`config.mk`:
```
export PLATFORM = asap7
export DESIGN_NAME = jtframe_inputs
export DESIGN_NICKNAME = d
export VERILOG_FILES = /design/src/rtl/jtframe_inputs.sv
export SDC_FILE = /design/constraint.sdc
export NUM_CORES = 1
export LEC_CHECK = 0
export ABC_AREA = 0
export BUFFER_PORTS_ARGS = -buffer_cell BUFx2_ASAP7_75t_R
export CAP_MARGIN = 0
export CORE_ASPECT_RATIO = 0.8
export CORE_MARGIN = 1.2
export CORE_UTILIZATION = 59
export CORNER = TC
export DETAILED_ROUTE_END_ITERATION = 8
export PLACE_DENSITY = 0.87
export SLEW_MARGIN = 40
export SYNTH_ARGS = -nofsm -noshare
export SYNTH_HDL_FRONTEND = slang
export SYNTH_SLANG_ARGS = --single-unit
```
`constraint.sdc`:
```
# times in ps, capacitances in fF
create_clock -name clk_sys -period 610 [get_ports clk_sys]
set_clock_uncertainty 15 [all_clocks]
set_input_delay 30.5 -clock clk_sys [delete_from_list [all_inputs] [get_ports clk_sys]]
set_output_delay 30.5 -clock clk_sys [all_outputs]
set_load 1 [all_outputs]
```
`src/rtl/jtframe_inputs.sv`:
```
// Player-input front end: merges PS/2 key events and MiSTer joystick words into
// registered active-low per-player buses, with coin stretching, autofire and pause.
module jtframe_inputs #(
  parameter int PLAYERS   = 2,
  parameter int BUTTONS   = 2,
  parameter int JOY_SHARE = 1,
  parameter int COIN_LEN  = 4,
  parameter int AF_PERIOD = 3
) (
  input  logic                            clk_sys,
  input  logic                            rst_n,
  input  logic                            cen,
  input  logic [10:0]                     ps2_key,
  input  logic [16*PLAYERS-1:0]           joy,
  input  logic [BUTTONS-1:0]              af_en,
  input  logic                            pause_clr,
  output logic [(4+BUTTONS)*PLAYERS-1:0]  joy_n,
  output logic [PLAYERS-1:0]              start_n,
  output logic [PLAYERS-1:0]              coin_n,
  output logic                            pause
);
  localparam int JW = 4 + BUTTONS;
  localparam int CW = $clog2(COIN_LEN + 1);
  localparam int AW = $clog2(AF_PERIOD + 1);
  localparam logic [CW-1:0] COIN_LOAD = CW'(COIN_LEN);
  localparam logic [AW-1:0] AF_LAST   = AW'(AF_PERIOD - 1);

  // kb_q map: 0 right, 1 left, 2 down, 3 up, 4 fire1, 5 fire2,
  // 6 start1, 7 start2, 8 coin1, 9 coin2, 10 pause
  logic                 tog_q, tog_d;
  logic [10:0]          kb_q, kb_d;
  logic [PLAYERS-1:0]   coin_prev_q, coin_prev_d;
  logic [CW-1:0]        coin_cnt_q [PLAYERS];
  logic [CW-1:0]        coin_cnt_d [PLAYERS];
  logic [AW-1:0]        af_cnt_q [PLAYERS][BUTTONS];
  logic [AW-1:0]        af_cnt_d [PLAYERS][BUTTONS];
  logic [BUTTONS-1:0]   af_ph_q [PLAYERS];
  logic [BUTTONS-1:0]   af_ph_d [PLAYERS];
  logic [BUTTONS-1:0]   af_held_q [PLAYERS];
  logic [BUTTONS-1:0]   af_held_d [PLAYERS];
  logic                 pause_prev_q, pause_prev_d;
  logic                 pause_q, pause_d;
  logic [JW*PLAYERS-1:0] joy_n_q, joy_n_d;
  logic [PLAYERS-1:0]   start_n_q, start_n_d;
  logic [PLAYERS-1:0]   coin_n_q, coin_n_d;

  logic [15:0]          jor, jsel;
  logic [BUTTONS-1:0]   kb_btn, btn_out;
  logic [3:0]           kb_start, kb_coin;
  logic [3:0]           src_dir [PLAYERS];
  logic [BUTTONS-1:0]   src_btn [PLAYERS];
  logic [PLAYERS-1:0]   src_start, src_coin;
  logic                 src_pause, af_act;
  logic                 unused_bits;

  assign unused_bits = ^{ps2_key[8], jor, jsel, kb_q};

  always_comb begin
    tog_d = ps2_key[10];
    kb_d  = kb_q;
    if (ps2_key[10] != tog_q) begin
      case (ps2_key[7:0])
        8'h74:        kb_d[0]  = ps2_key[9];
        8'h6B:        kb_d[1]  = ps2_key[9];
        8'h72:        kb_d[2]  = ps2_key[9];
        8'h75:        kb_d[3]  = ps2_key[9];
        8'h14, 8'h11: kb_d[4]  = ps2_key[9];
        8'h29:        kb_d[5]  = ps2_key[9];
        8'h05:        kb_d[6]  = ps2_key[9];
        8'h06:        kb_d[7]  = ps2_key[9];
        8'h04:        kb_d[8]  = ps2_key[9];
        8'h03:        kb_d[9]  = ps2_key[9];
        8'h0C:        kb_d[10] = ps2_key[9];
        default: ;
      endcase
    end
  end

  // Per-player source: keyboard latch OR the selected joystick word
  always_comb begin
    jor = '0;
    for (int p = 0; p < PLAYERS; p++) jor = jor | joy[16*p +: 16];
    kb_btn = '0;
    for (int b = 0; b < BUTTONS && b < 2; b++) kb_btn[b] = kb_q[4+b];
    kb_start  = {2'b00, kb_q[7:6]};
    kb_coin   = {2'b00, kb_q[9:8]};
    src_pause = kb_q[10] | jor[6+BUTTONS];
    jsel      = '0;
    src_start = '0;
    src_coin  = '0;
    for (int p = 0; p < PLAYERS; p++) begin
      jsel         = (JOY_SHARE != 0) ? jor : joy[16*p +: 16];
      src_dir[p]   = jsel[3:0] | ((p == 0) ? kb_q[3:0] : 4'b0000);
      src_btn[p]   = jsel[4 +: BUTTONS] | ((p == 0) ? kb_btn : {BUTTONS{1'b0}});
      src_start[p] = jsel[4+BUTTONS] | kb_start[p];
      src_coin[p]  = jsel[5+BUTTONS] | kb_coin[p];
    end
  end

  always_comb begin
    joy_n_d     = '1;
    start_n_d   = '1;
    coin_n_d    = '1;
    coin_prev_d = src_coin;
    btn_out     = '0;
    af_act      = 1'b0;
    for (int p = 0; p < PLAYERS; p++) begin
      // An edge only arms the counter while it is idle, so a held coin pulses once
      coin_cnt_d[p] = coin_cnt_q[p];
      if (coin_cnt_q[p] == '0) begin
        if (src_coin[p] && !coin_prev_q[p]) coin_cnt_d[p] = COIN_LOAD;
      end else if (cen) begin
        coin_cnt_d[p] = coin_cnt_q[p] - CW'(1);
      end
      coin_n_d[p]  = (coin_cnt_d[p] == '0);
      start_n_d[p] = ~src_start[p];
      af_ph_d[p]   = af_ph_q[p];
      af_held_d[p] = af_held_q[p];
      for (int b = 0; b < BUTTONS; b++) begin
        af_act         = src_btn[p][b] & af_en[b];
        af_cnt_d[p][b] = af_cnt_q[p][b];
        if (!af_act) begin
          af_cnt_d[p][b] = '0;
          af_ph_d[p][b]  = 1'b0;
        end else if (af_held_q[p][b] && cen) begin
          if (af_cnt_q[p][b] == AF_LAST) begin
            af_cnt_d[p][b] = '0;
            af_ph_d[p][b]  = ~af_ph_q[p][b];
          end else begin
            af_cnt_d[p][b] = af_cnt_q[p][b] + AW'(1);
          end
        end
        af_held_d[p][b] = af_act;
        btn_out[b]      = src_btn[p][b] & ~(af_en[b] & af_ph_d[p][b]);
      end
      joy_n_d[JW*p +: JW] = ~{btn_out, src_dir[p]};
    end
    pause_prev_d = src_pause;
    pause_d      = pause_q;
    if (pause_clr) pause_d = 1'b0;
    else if (src_pause && !pause_prev_q) pause_d = ~pause_q;
  end

  // Edge registers reset high: a source held through reset must be seen low first
  always_ff @(posedge clk_sys or negedge rst_n) begin
    if (!rst_n) begin
      tog_q        <= 1'b0;
      kb_q         <= '0;
      coin_prev_q  <= '1;
      pause_prev_q <= 1'b1;
      pause_q      <= 1'b0;
      joy_n_q      <= '1;
      start_n_q    <= '1;
      coin_n_q     <= '1;
      for (int p = 0; p < PLAYERS; p++) begin
        coin_cnt_q[p] <= '0;
        af_ph_q[p]    <= '0;
        af_held_q[p]  <= '0;
        for (int b = 0; b < BUTTONS; b++) af_cnt_q[p][b] <= '0;
      end
    end else begin
      tog_q        <= tog_d;
      kb_q         <= kb_d;
      coin_prev_q  <= coin_prev_d;
      pause_prev_q <= pause_prev_d;
      pause_q      <= pause_d;
      joy_n_q      <= joy_n_d;
      start_n_q    <= start_n_d;
      coin_n_q     <= coin_n_d;
      for (int p = 0; p < PLAYERS; p++) begin
        coin_cnt_q[p] <= coin_cnt_d[p];
        af_ph_q[p]    <= af_ph_d[p];
        af_held_q[p]  <= af_held_d[p];
        for (int b = 0; b < BUTTONS; b++) af_cnt_q[p][b] <= af_cnt_d[p][b];
      end
    end
  end

  assign joy_n   = joy_n_q;
  assign start_n = start_n_q;
  assign coin_n  = coin_n_q;
  assign pause   = pause_q;

endmodule

```
==> results_tabular.tex, run 1 <==
\begin{tabular}{lr}
\hline
Metric & Value \\
\hline
\multicolumn{2}{l}{\textbf{Clocking}} \\
\quad Clock transition at path regs & 46 ps \\
\quad Number of clock sinks & 54 \\
\quad \# hold bufs at CTS & 60 \\
\quad Max H-tree Level & 2 \\
\quad Post\_cts resized & 0 \\
\quad CTS Root Buffer Type & BUFx2\_ASAP7\_75t\_R \\
\quad CTS Buffer Depth & 2 \\
\quad CTS tree & done \\
\quad Number of setup buffers added after CTS & 0 \\
\quad Clk Latency, worst-skew pair & 60 ps \\
\quad TritonCTS buffer count & 5 \\
\multicolumn{2}{l}{\textbf{Global route}} \\
\quad Total Routing Usage GR & 8.58\% \\
\quad Largest net degree at the start of global routing & 55 \\
\quad Wire length of the first global-routing pass & 1.17 mm \\
\quad Vias in the first global route & 2,692 \\
\quad Global route overflow & 0 \\
\multicolumn{2}{l}{\textbf{Placed design}} \\
\quad Minimum setup slack after placement & 364 ps \\
\quad Number of port buffers & 50 \\
\quad Post-detailed-placement half-perimeter wirelength & 482 um \\
\quad Routability-driven placement congestion ratio & 0.514 \\
\multicolumn{2}{l}{\textbf{STA}} \\
\quad Max Freq & 3810 MHz \\
\quad RSZ-0062 raised after global routing & no \\
\quad Final hold violation count & 0 \\
\quad Final Setup Violations & 0 \\
\quad Pins Over Slew Limit & 0 \\
\quad Shortest clock period the worst path allows after layout & 262 ps \\
\quad Slew at the pin with the worst max-slew slack & 58.0 ps \\
\quad Final worst-path cycle share & 43.0\% \\
\quad Headroom to the max-slew limit & 81.9\% \\
\quad Setup TNS & 0 ps \\
\quad Final setup slack of the worst path & 348 ps \\
\multicolumn{2}{l}{\textbf{Worst setup path}} \\
\quad Type of element capturing the critical path & register \\
\quad Arrival time of the worst setup path & 293 ps \\
\quad Critical Path RT & 641 ps \\
\quad Biggest cell delay along the critical path & 74 ps \\
\quad Critical path launch point type & register \\
\quad Critical path, cell by cell & XOR2x2, OR5x2, BUFx2, NAND2x1, OA21x2 \\
\quad Critical-path maximum fanout & 9 \\
\quad Slowest-stage cell, CP & DFFASRHQNx1\_ASAP7\_75t\_R \\
\quad Worst Setup Path Type & register to register \\
\quad Register-to-Register Setup Slack & 348 ps \\
\multicolumn{2}{l}{\textbf{Yosys}} \\
\quad Combined area of all synthesized cells & 37.2 um\^{}2 \\
\quad Yosys warning total & 1 \\
\quad Fraction of the yosys area taken by sequential cells & 55.1\% \\
\quad Cells after Synth & 250 \\
\quad Number of storage elements in the synthesis netlist & 54 \\
\quad Mapped Avg Cell Area & 0.149 um\^{}2 \\
\quad Distinct cell type count after synthesis & 26 \\
\multicolumn{2}{l}{\textbf{Drt}} \\
\quad Drt first pass iters & 4 \\
\quad Wire length after detailed routing & 738 um \\
\quad Wire length on M3 & 379 um \\
\quad M2 Wirelength & 230 um \\
\quad Number of violations reported at the end of detailed-routing iteration 0 & 53 \\
\quad WL per Instance & 1.55 um \\
\quad Total number of vias & 2,899 \\
\quad Final ANT Viol Nets & 0 \\
\quad Via density per instance & 6.10 \\
\quad Number of remaining DRC errors & 0 \\
\quad Routed M4 length & 82 um \\
\multicolumn{2}{l}{\textbf{Floorplanning}} \\
\quad Die W & 11.3 um \\
\quad Die Outline Area & 107 um\^{}2 \\
\quad Placement Rows & 25 \\
\quad CORE AREA & 59.4 um\^{}2 \\
\quad Starting Density & 62.6\% \\
\quad Die height & 9.50 um \\
\quad Number of placed I/O pins & 66 \\
\multicolumn{2}{l}{\textbf{Final layout}} \\
\quad Net count, final & 473 \\
\quad Share of final-layout standard cells stronger than drive strength 1 & 42.8\% \\
\quad Antenna Cells & 0 \\
\quad Relative area change from synthesis to final layout & 35.9\% \\
\multicolumn{2}{l}{\textbf{Outcome}} \\
\quad Result of the run & completed \\
\multicolumn{2}{l}{\textbf{Job}} \\
\quad Maximum Capacitance Violations & 0 \\
\multicolumn{2}{l}{\textbf{Pwr}} \\
\quad Cell leakage power & 36.2 nW \\
\quad Total Power & 188 uW \\
\quad Ratio of total power to cell area & 3710 nW/um\^{}2 \\
\quad VDD IR max & 0.00124 V \\
\multicolumn{2}{l}{\textbf{Hold path}} \\
\quad Worst hold-check path type & input pin to register \\
\hline
\end{tabular}
==> stage by stage <==
| step | instances | instance area (um^2) | util, % | hold WS, ps |
|---|---|---|---|---|
| 6_report | 475 | 50.5 | 85.1 | 2.20 |
| 5_1_grt | 475 | 50.5 | 85.1 | 0.0768 |
| 4_1_cts | 468 | 49.6 | 83.5 | 0.265 |
| 3_5_place_dp | 400 | 44.4 | 74.7 | 26.3 |
| 3_3_place_gp | 400 | 44.4 | 74.7 | 25.4 |
| 2_1_floorplan | 303 | 39.5 | - | -11.2 |
==> layout by cell type (no fill, tap or decap) <==
cell type                count
OAI21x1_ASAP7_75t_R          6
OR4x1_ASAP7_75t_R           10
AO21x2_ASAP7_75t_R           2
OR2x2_ASAP7_75t_R            8
BUFx16f_ASAP7_75t_R          1
XOR2x2_ASAP7_75t_R           1
AND2x2_ASAP7_75t_R          20
OA21x2_ASAP7_75t_R          12
BUFx12f_ASAP7_75t_R          1
INVx5_ASAP7_75t_R            1
OA211x2_ASAP7_75t_R          1
AND4x1_ASAP7_75t_R           9
OR4x2_ASAP7_75t_R            1
INVx1_ASAP7_75t_R           51
NOR3x1_ASAP7_75t_R           1
BUFx3_ASAP7_75t_R            1
AOI21x1_ASAP7_75t_R          5
NAND2x1_ASAP7_75t_R         10
DFFASRHQNx1_ASAP7_75t_R     54
TIEHIx1_ASAP7_75t_R         54
OR3x1_ASAP7_75t_R            3
OR5x2_ASAP7_75t_R            5
AND5x1_ASAP7_75t_R           4
AO22x1_ASAP7_75t_R           2
NOR2x1_ASAP7_75t_R          16
XNOR2x2_ASAP7_75t_R          6
AND3x1_ASAP7_75t_R           9
OR5x1_ASAP7_75t_R            1
AO21x1_ASAP7_75t_R           8
BUFx2_ASAP7_75t_R          120
BUFx8_ASAP7_75t_R            2
==> logic make-up (layout without fill, tap and decap cells) <==
logic type      after synthesis  after routing  share of synthesized area [%]
compound gates               36             36                           10.2
xor+xnor                      7              7                           3.02
buf+inv                      55            177                           6.78
flops                        54             54                           55.1
other cells                   1             54                          0.118
simple gates                 97             97                           24.8
==> flip-flops by register name (all words and copies together), names as in the netlist <==
register,cells
joy_n,12
kb_q,11
af_cnt_q,8
coin_cnt_q,6
af_held_q,4
af_ph_q,4
coin_n,2
coin_prev_q,2
start_n,2
pause,1
pause_prev_q,1
tog_q,1
==> cells in the mapped netlist (all sizes together) <==
cell / instances / area share, %
AND2: 20 / 4.7
AND3: 9 / 2.1
AND4: 9 / 2.5
AND5: 4 / 1.3
AO21: 10 / 2.4
AO22: 2 / 0.71
AOI21: 5 / 1.6
BUF: 4 / 0.78
DFFASRHQN: 54 / 55
INV: 51 / 6.0
NAND2: 10 / 2.4
NOR2: 16 / 3.8
NOR3: 1 / 0.43
OA21: 12 / 3.3
OA211: 1 / 0.31
OAI21: 6 / 1.9
OR2: 8 / 1.9
OR3: 3 / 0.71
OR4: 11 / 3.1
OR5: 6 / 2.1
TIEHI: 1 / 0.12
XNOR2: 6 / 2.6
XOR2: 1 / 0.43
==> routing by layer <==
metal	up-vias	share of wire [%]	GRT usage, %
M1	1109	-	-
M2	1532	31	17.6
M3	218	51	17.5
M4	40	11	2.47
M5	0	6.1	4.34
M6	0	0	0
M7	-	0	0
==> area by class of cell <==
class | count | area (um^2)
tie | 54 | 2.36
inverter | 51 | 2.23
clock inverter | 1 | 0.102
fill | 252 | 8.88
clock buffer | 7 | 0.714
tap | 50 | 1.46
multi-input combinational | 140 | 14.1
sequential | 54 | 20.5
timing repair buffer | 118 | 9.05
==> power breakdown <==
group	switching [mW]	leakage [nW]	internal [mW]
Sequential	0.00653	8.84	0.0825
Clock	0.0330	0.946	0.0205
Combinational	0.0219	26.4	0.0232
==> worst max-delay path: cells and delay by family, from the launching register on <==
kind | cells | cell delay, ps
AOI/OAI and AO/OA | 1 | 23
buffers and inverters | 1 | 23
xor gates and xnor gates | 1 | 44
DFF | 1 | 74
and+or+nand+nor | 2 | 68
==> path summary, 6_finish.rpt <==
| check | start | to | depth (start not counted) |
|---|---|---|---|
| max | tog_q | kb_q[9] | 5 |
| min | ps2_key[0] | kb_q[5] | 4 |
| max reg2reg | tog_q | kb_q[9] | 5 |
| min in group asynchronous | rst_n | coin_cnt_q[1] | 5 |
| max in group asynchronous | rst_n | joy_n[10] | 7 |
| min reg2reg | kb_q[0] | joy_n[0] | 1 |
Note: power is estimated with default switching activity, not from simulation.
==> inputs of run 2 (changes only) <==
--- a/config.mk
+++ b/config.mk
@@ -10,10 +10,10 @@
 export CAP_MARGIN = 0
 export CORE_ASPECT_RATIO = 0.8
 export CORE_MARGIN = 1.2
-export CORE_UTILIZATION = 59
+export CORE_UTILIZATION = 49
 export CORNER = TC
 export DETAILED_ROUTE_END_ITERATION = 8
-export PLACE_DENSITY = 0.87
+export PLACE_DENSITY = 0.77
 export SLEW_MARGIN = 40
 export SYNTH_ARGS = -nofsm -noshare
 export SYNTH_HDL_FRONTEND = slang
==> constraint.sdc (replaced) <==
# times in ps, capacitances in fF
create_clock -name clk_sys -period 220 [get_ports clk_sys]
set_clock_uncertainty 15 [all_clocks]
set_input_delay 11 -clock clk_sys [delete_from_list [all_inputs] [get_ports clk_sys]]
set_output_delay 11 -clock clk_sys [all_outputs]
set_load 1 [all_outputs]
==> results_tabular.tex, run 2 (synthesis gave the netlist of run 1 again) <==
\begin{tabular}{lr}
\hline
Metric & Value \\
\hline
\multicolumn{2}{l}{\textbf{Final layout}} \\
\quad Count of non-filler cells in the finished layout & 513 (+8.0\%) \\
\quad Net count, final & 505 (+6.8\%) \\
\quad Relative area change from synthesis to final layout & 42.1\% \\
\quad Share of final-layout standard cells stronger than drive strength 1 & 47.3\% (+4.4 points) \\
\quad Number of flip-flops in the largest register & 12 (unchanged) \\
\quad Commonest non-fill, non-tap cells in the layout & 144 x BUFx2\_ASAP7\_75t\_R, 54 x DFFASRHQNx1\_ASAP7\_75t\_R, 54 x TIEHIx1\_ASAP7\_75t\_R, 51 x INVx1\_ASAP7\_75t\_R, 20 x AND2x2\_ASAP7\_75t\_R \\
\quad Number of filler cells placed in the layout & 399 (+58\%) \\
\quad Leading cell type in the layout, fill and taps excluded & BUFx2\_ASAP7\_75t\_R \\
\quad Antenna Cells & 0 (unchanged) \\
\multicolumn{2}{l}{\textbf{Drt}} \\
\quad Final ANT Viol Nets & 0 (unchanged) \\
\quad Wire length after detailed routing & 746 um (+1.1\%) \\
\quad M2 Wirelength & 264 um (+15\%) \\
\quad Number of violations reported at the end of detailed-routing iteration 0 & 88 (+66\%) \\
\quad Total number of vias & 2,968 (+2.4\%) \\
\quad Drt first pass iters & 4 (unchanged) \\
\quad WL per Instance & 1.45 um (-6.4\%) \\
\quad Via density per instance & 5.79 (-5.2\%) \\
\quad Wire length on M3 & 387 um (+2.1\%) \\
\quad Highest routed metal layer & M5 \\
\quad Routed M4 length & 62 um (-24\%) \\
\quad Number of remaining DRC errors & 0 (unchanged) \\
\multicolumn{2}{l}{\textbf{Worst setup path}} \\
\quad Type of element capturing the critical path & register \\
\quad Critical Path RT & 263 ps (-378 ps) \\
\quad Critical path launch point type & register \\
\quad Arrival time of the worst setup path & 292 ps (about the same) \\
\quad Critical-path maximum fanout & 9 (unchanged) \\
\quad Worst Setup Path Type & register to register \\
\multicolumn{2}{l}{\textbf{Clocking}} \\
\quad CTS Root Buffer Type & BUFx2\_ASAP7\_75t\_R \\
\quad Number of clock sinks & 54 (unchanged) \\
\quad CTS Buffer Depth & 2 (unchanged) \\
\quad Clk Latency, worst-skew pair & 58 ps (-2 ps) \\
\quad CTS tree & done \\
\quad TritonCTS buffer count & 5 (unchanged) \\
\quad Clock transition at path regs & 48 ps (+2 ps) \\
\quad Max H-tree Level & 2 (unchanged) \\
\multicolumn{2}{l}{\textbf{Placed design}} \\
\quad Routability-driven placement congestion ratio & 0.518 (+0.74\%) \\
\quad Post-detailed-placement half-perimeter wirelength & 482 um (unchanged) \\
\quad Number of port buffers & 50 (unchanged) \\
\quad Cell count after placement & 414 (+3.5\%) \\
\multicolumn{2}{l}{\textbf{Global route}} \\
\quad Total Routing Usage GR & 7.75\% (-0.83 points) \\
\quad Global route overflow & 0 (unchanged) \\
\quad Vias in the first global route & 2,945 (+9.4\%) \\
\quad Largest net degree at the start of global routing & 51 (-7.3\%) \\
\quad Wire length of the first global-routing pass & 1.27 mm (+7.8\%) \\
\multicolumn{2}{l}{\textbf{Floorplanning}} \\
\quad Die height & 10.2 um (+7.3\%) \\
\quad Starting Density & 50.9\% (-12 points) \\
\quad Die W & 12.1 um (+7.7\%) \\
\quad Placement Rows & 28 (+12\%) \\
\quad Number of placed I/O pins & 66 (unchanged) \\
\quad CORE AREA & 73.1 um\^{}2 (+23\%) \\
\quad Die Outline Area & 124 um\^{}2 (+15\%) \\
\multicolumn{2}{l}{\textbf{STA}} \\
\quad Max Freq & 4020 MHz (+5.3\%) \\
\quad Shortest clock period the worst path allows after layout & 249 ps (-13.1 ps) \\
\quad Final worst-path cycle share & 113\% (+70 points) \\
\quad Final Setup Violations & 11 (+11) \\
\quad Pins Over Slew Limit & 0 (unchanged) \\
\quad Setup TNS & -186 ps (-186 ps) \\
\quad Final setup slack of the worst path & -29.0 ps (-377 ps) \\
\quad RSZ-0062 raised after global routing & yes \\
\quad Final hold violation count & 0 (unchanged) \\
\quad Slew at the pin with the worst max-slew slack & 167 ps (+109 ps) \\
\quad Headroom to the max-slew limit & 47.8\% (-34 points) \\
\multicolumn{2}{l}{\textbf{Pwr}} \\
\quad Ratio of total power to cell area & 9580 nW/um\^{}2 (+160\%) \\
\quad Cell leakage power & 38.3 nW (+5.7\%) \\
\quad VDD IR max & 0.00348 V (+180\%) \\
\multicolumn{2}{l}{\textbf{Hold path}} \\
\quad Worst hold-check path type & input pin to register \\
\multicolumn{2}{l}{\textbf{Job}} \\
\quad Maximum Capacitance Violations & 0 (unchanged) \\
\multicolumn{2}{l}{\textbf{Outcome}} \\
\quad Result of the run & finished with violations \\
\quad Violations in the final reports & negative setup slack \\
\hline
\end{tabular}
-- run 2: cell count changes in the layout (fill, tap and decap cells not counted), sizes merged --
cell	change
INV	+1
BUF	+31
-- run 2: final timing paths --
kind	start	end	slack, ps	cells past startpoint
hold reg to reg	kb_q[7]	start_n[1]	48	1
setup reg to reg	tog_q	kb_q[2]	-29	4
hold / removal	joy[22]	start_n[1]	1	6
max in group asynchronous	rst_n	coin_prev_q[0]	57	7
setup / recovery	tog_q	kb_q[2]	-29	4
min in group asynchronous	rst_n	joy_n[1]	23	7
-- run 2: cell type report --
type | count | area (um^2) | area share (%)
sequential | 54 | 20.5 | 38.7
inverter | 51 | 2.23 | 4.22
multi-input combinational | 140 | 14.4 | 27.2
clock inverter | 2 | 0.160 | 0.304
timing repair buffer | 150 | 11.2 | 21.1
tap | 56 | 1.63 | 3.09
clock buffer | 6 | 0.437 | 0.828
tie | 54 | 2.36 | 4.47
-- run 2: power by group --
part           internal, mW  switching, mW  total, mW
clock network        0.0321         0.0893      0.121
registers             0.229         0.0181      0.247
logic                0.0729         0.0647      0.138
total                 0.334          0.172      0.506
-- run 2: metal layers --
layer  vias to the layer above  global-route usage, %
M7                           -                      0
M6                           0                      0
M5                           0                   2.38
M4                          29                   1.95
M3                         158                   17.4
M2                        1608                   15.8
M1                        1173                      -
-- run 2: per-stage QoR --
stage	total power, mW	utilization, %	setup slack (ps)	hold WS [ps]	cell area (um^2)
finish	0.506	72.3	-29.0	1.26	52.8
global route	0.525	72.3	-32.8	0.713	52.8
CTS	0.504	72.0	-26.6	0.00241	52.6
detailed placement	0.361	62.3	-22.2	6.86	45.5
global placement	0.358	62.3	-15.8	6.56	45.5
floorplan	0.322	-	-12.2	-30.7	39.7
-- run 2: worst max-delay path: stages (launching register included) --
cell and delay (ps):
DFFASRHQNx1_ASAP7_75t_R 73, XOR2x2_ASAP7_75t_R 44, OR5x1_ASAP7_75t_R 50, OR4x1_ASAP7_75t_R 40, AO21x2_ASAP7_75t_R 26
-- run 2: timing repair --
item                                    4_1_cts  5_1_grt
setup buffers                                 0        2
endpoints found under the setup margin       10       12
resized for setup                             1        0
hold endpoints to repair                    105        0
cloned                                        0        0
pin swaps                                     2        2
hold buffers                                 89        0
==> inputs of run 3 (changes only) <==
--- a/config.mk
+++ b/config.mk
@@ -6,15 +6,14 @@
 export NUM_CORES = 1
 export LEC_CHECK = 0
 export ABC_AREA = 0
-export BUFFER_PORTS_ARGS = -buffer_cell BUFx2_ASAP7_75t_R
 export CAP_MARGIN = 0
 export CORE_ASPECT_RATIO = 0.8
 export CORE_MARGIN = 1.2
-export CORE_UTILIZATION = 49
+export CORE_UTILIZATION = 56
 export CORNER = TC
 export DETAILED_ROUTE_END_ITERATION = 8
+export DONT_BUFFER_PORTS = 1
 export PLACE_DENSITY = 0.77
-export SLEW_MARGIN = 40
 export SYNTH_ARGS = -nofsm -noshare
 export SYNTH_HDL_FRONTEND = slang
 export SYNTH_SLANG_ARGS = --single-unit
==> results_tabular.tex, run 3 (synthesis gave the netlist of run 1 again) <==
\begin{tabular}{lr}
\hline
Metric & Value \\
\hline
\multicolumn{2}{l}{\textbf{Drt}} \\
\quad Via density per instance & 6.02 (+4.0\%) \\
\quad Number of remaining DRC errors & 0 (unchanged) \\
\quad Wire length after detailed routing & 757 um (+1.5\%) \\
\quad Total number of vias & 2,888 (-2.7\%) \\
\quad Drt first pass iters & 2 (-2) \\
\quad WL per Instance & 1.58 um (+8.5\%) \\
\quad Number of violations reported at the end of detailed-routing iteration 0 & 84 (-4.5\%) \\
\quad Final ANT Viol Nets & 0 (unchanged) \\
\multicolumn{2}{l}{\textbf{STA}} \\
\quad Worst-case hold slack & 4.01 ps (+2.75 ps) \\
\quad Setup TNS & -215 ps (-28.4 ps) \\
\quad Final worst-path cycle share & 113\% (-0.15 points) \\
\quad Final hold violation count & 0 (unchanged) \\
\quad Max Freq & 4020 MHz (+0.13\%) \\
\quad RSZ-0062 raised after global routing & yes \\
\quad Shortest clock period the worst path allows after layout & 249 ps (-0.328 ps) \\
\quad Slew at the pin with the worst max-slew slack & 84.7 ps (-82.2 ps) \\
\quad Final setup slack of the worst path & -28.7 ps (+0.328 ps) \\
\quad Headroom to the max-slew limit & 73.5\% (+26 points) \\
\quad Pins Over Slew Limit & 0 (unchanged) \\
\quad Final Setup Violations & 11 (unchanged) \\
\multicolumn{2}{l}{\textbf{Final layout}} \\
\quad Count of non-filler cells in the finished layout & 480 (-6.4\%) \\
\quad Final design utilization & 80.2\% (+7.9 points) \\
\quad Antenna Cells & 0 (unchanged) \\
\quad Commonest non-fill, non-tap cells in the layout & 120 x BUFx2\_ASAP7\_75t\_R, 54 x DFFASRHQNx1\_ASAP7\_75t\_R, 54 x TIEHIx1\_ASAP7\_75t\_R, 51 x INVx1\_ASAP7\_75t\_R, 20 x AND2x2\_ASAP7\_75t\_R \\
\quad Area of all placed cells without fillers & 50.8 um\^{}2 (-3.9\%) \\
\quad Net count, final & 476 (-5.7\%) \\
\quad Number of flip-flops in the largest register & 12 (unchanged) \\
\quad Leading cell type in the layout, fill and taps excluded & BUFx2\_ASAP7\_75t\_R \\
\quad Share of final-layout standard cells stronger than drive strength 1 & 43.7\% (-3.6 points) \\
\quad Relative area change from synthesis to final layout & 36.6\% \\
\multicolumn{2}{l}{\textbf{Worst setup path}} \\
\quad Family with the most delay on the worst path & simple AND/OR/NAND/NOR gates \\
\quad Slowest-stage cell, CP & DFFASRHQNx1\_ASAP7\_75t\_R \\
\quad Critical path launch point type & register \\
\quad Arrival time of the worst setup path & 293 ps (about the same) \\
\quad Critical path, cell by cell & XOR2x2, OR5x1, OR4x1, AO21x2 \\
\quad Register-to-Register Setup Slack & -29 ps (about the same) \\
\quad Critical-path maximum fanout & 9 (unchanged) \\
\quad Worst Path Buf+Inv & 0 (unchanged) \\
\quad Worst Setup Path Type & register to register \\
\quad Type of element capturing the critical path & register \\
\quad Reg2reg start & tog\_q \\
\quad Capture point of the worst reg-to-reg path & kb\_q[2] \\
\quad Biggest cell delay along the critical path & 75 ps (+2 ps) \\
\quad Number of cells traversed by the worst register-to-register path & 4 (unchanged) \\
\quad Critical Path RT & 264 ps (about the same) \\
\multicolumn{2}{l}{\textbf{Global route}} \\
\quad M2 demand-to-capacity share in global routing & 17.4\% (+1.6 points) \\
\quad Total Routing Usage GR & 8.30\% (+0.55 points) \\
\quad Vias in the first global route & 2,673 (-9.2\%) \\
\quad Wire length of the first global-routing pass & 1.20 mm (-4.8\%) \\
\quad Largest net degree at the start of global routing & 55 (+7.8\%) \\
\quad Grt M4 use & 2.78\% (+0.83 points) \\
\quad Most heavily used metal layer in global routing & M3 \\
\quad Global route overflow & 0 (unchanged) \\
\quad M3 global-route usage & 17.5\% (+0.14 points) \\
\multicolumn{2}{l}{\textbf{Pwr}} \\
\quad Cell leakage power & 36.4 nW (-4.9\%) \\
\quad Total Power & 516 uW (+2.1\%) \\
\quad VDD IR max & 0.00454 V (+31\%) \\
\quad Ratio of total power to cell area & 10,200 nW/um\^{}2 (+6.2\%) \\
\multicolumn{2}{l}{\textbf{Clocking}} \\
\quad CTS Root Buffer Type & BUFx2\_ASAP7\_75t\_R \\
\quad Clock transition at path regs & 48 ps (about the same) \\
\quad Number of clock sinks & 54 (unchanged) \\
\quad Max H-tree Level & 2 (unchanged) \\
\quad Clk Latency, worst-skew pair & 58 ps (about the same) \\
\quad CTS tree & done \\
\quad CTS Buffer Depth & 2 (unchanged) \\
\quad TritonCTS buffer count & 5 (unchanged) \\
\multicolumn{2}{l}{\textbf{Outcome}} \\
\quad Result of the run & finished with violations \\
\quad Violations in the final reports & negative setup slack \\
\multicolumn{2}{l}{\textbf{Floorplanning}} \\
\quad Starting Density & 58.7\% (+7.9 points) \\
\quad Placement Rows & 26 (-7.1\%) \\
\quad Die W & 11.5 um (-5.2\%) \\
\quad Number of placed I/O pins & 66 (unchanged) \\
\quad CORE AREA & 63.3 um\^{}2 (-13\%) \\
\quad Die height & 9.69 um (-4.9\%) \\
\quad Die Outline Area & 111 um\^{}2 (-9.9\%) \\
\multicolumn{2}{l}{\textbf{Hold path}} \\
\quad Worst hold-check path type & input pin to register \\
\quad Hold endpoint & start\_n[0] \\
\quad Worst hold path stage count & 6 (unchanged) \\
\quad HP Start & joy[22] \\
\multicolumn{2}{l}{\textbf{Placed design}} \\
\quad Cell area reported after detailed placement & 41.2 um\^{}2 (-9.5\%) \\
\quad Number of port buffers & 0 (-100\%) \\
\quad Routability-driven placement congestion ratio & 0.530 (+2.3\%) \\
\quad Minimum setup slack after placement & -18.2 ps (+3.99 ps) \\
\quad Cell count after placement & 354 (-14\%) \\
\quad Post-detailed-placement half-perimeter wirelength & 440 um (-8.7\%) \\
\multicolumn{2}{l}{\textbf{Job}} \\
\quad Maximum Capacitance Violations & 0 (unchanged) \\
\hline
\end{tabular}
[run 3: repair_timing]
| action | in CTS | in global routing |
|---|---|---|
| hold buffers | 102 | 14 |
| setup endpoints to repair | 11 | 12 |
| setup buffers | 1 | 1 |
| endpoints found under the hold margin | 108 | 14 |
| pin swaps | 4 | 1 |
[run 3: power breakdown]
group          total [mW]  switching (mW)  leakage [nW]  internal (mW)
sequential          0.247          0.0186          8.84          0.229
clock               0.142          0.0916         0.844         0.0500
combinational       0.127          0.0626          26.7         0.0648
[run 3: area by class of cell]
class / count / area, um^2
fill: 285 / 12.5
tie: 54 / 2.36
sequential: 54 / 20.5
timing repair buffer: 121 / 9.10
clock inverter: 1 / 0.102
clock buffer: 7 / 0.642
multi-input combinational: 140 / 14.4
inverter: 51 / 2.23
tap: 52 / 1.52
[run 3: worst max-delay path by stage]
stage / endpoint / startpoint / cells past startpoint
CTS: kb_q[10] / tog_q / 4
global route: kb_q[2] / tog_q / 4
floorplan: kb_q[2] / tog_q / 4
detailed placement: kb_q[2] / tog_q / 4
global placement: kb_q[2] / tog_q / 4
finish: kb_q[2] / tog_q / 4
[run 3: worst register-to-register path, stage delays in order (launching register included)]
cell                     delay, ps
DFFASRHQNx1_ASAP7_75t_R         75
XOR2x2_ASAP7_75t_R              43
OR5x1_ASAP7_75t_R               52
OR4x1_ASAP7_75t_R               40
AO21x2_ASAP7_75t_R              25
[run 3: metal layers]
layer / wire, um / vias up
M5: 31 / 0
M6: 0 / 0
M1: - / 1115
M4: 80 / 36
M3: 382 / 207
M2: 263 / 1530
M7: 0 / -
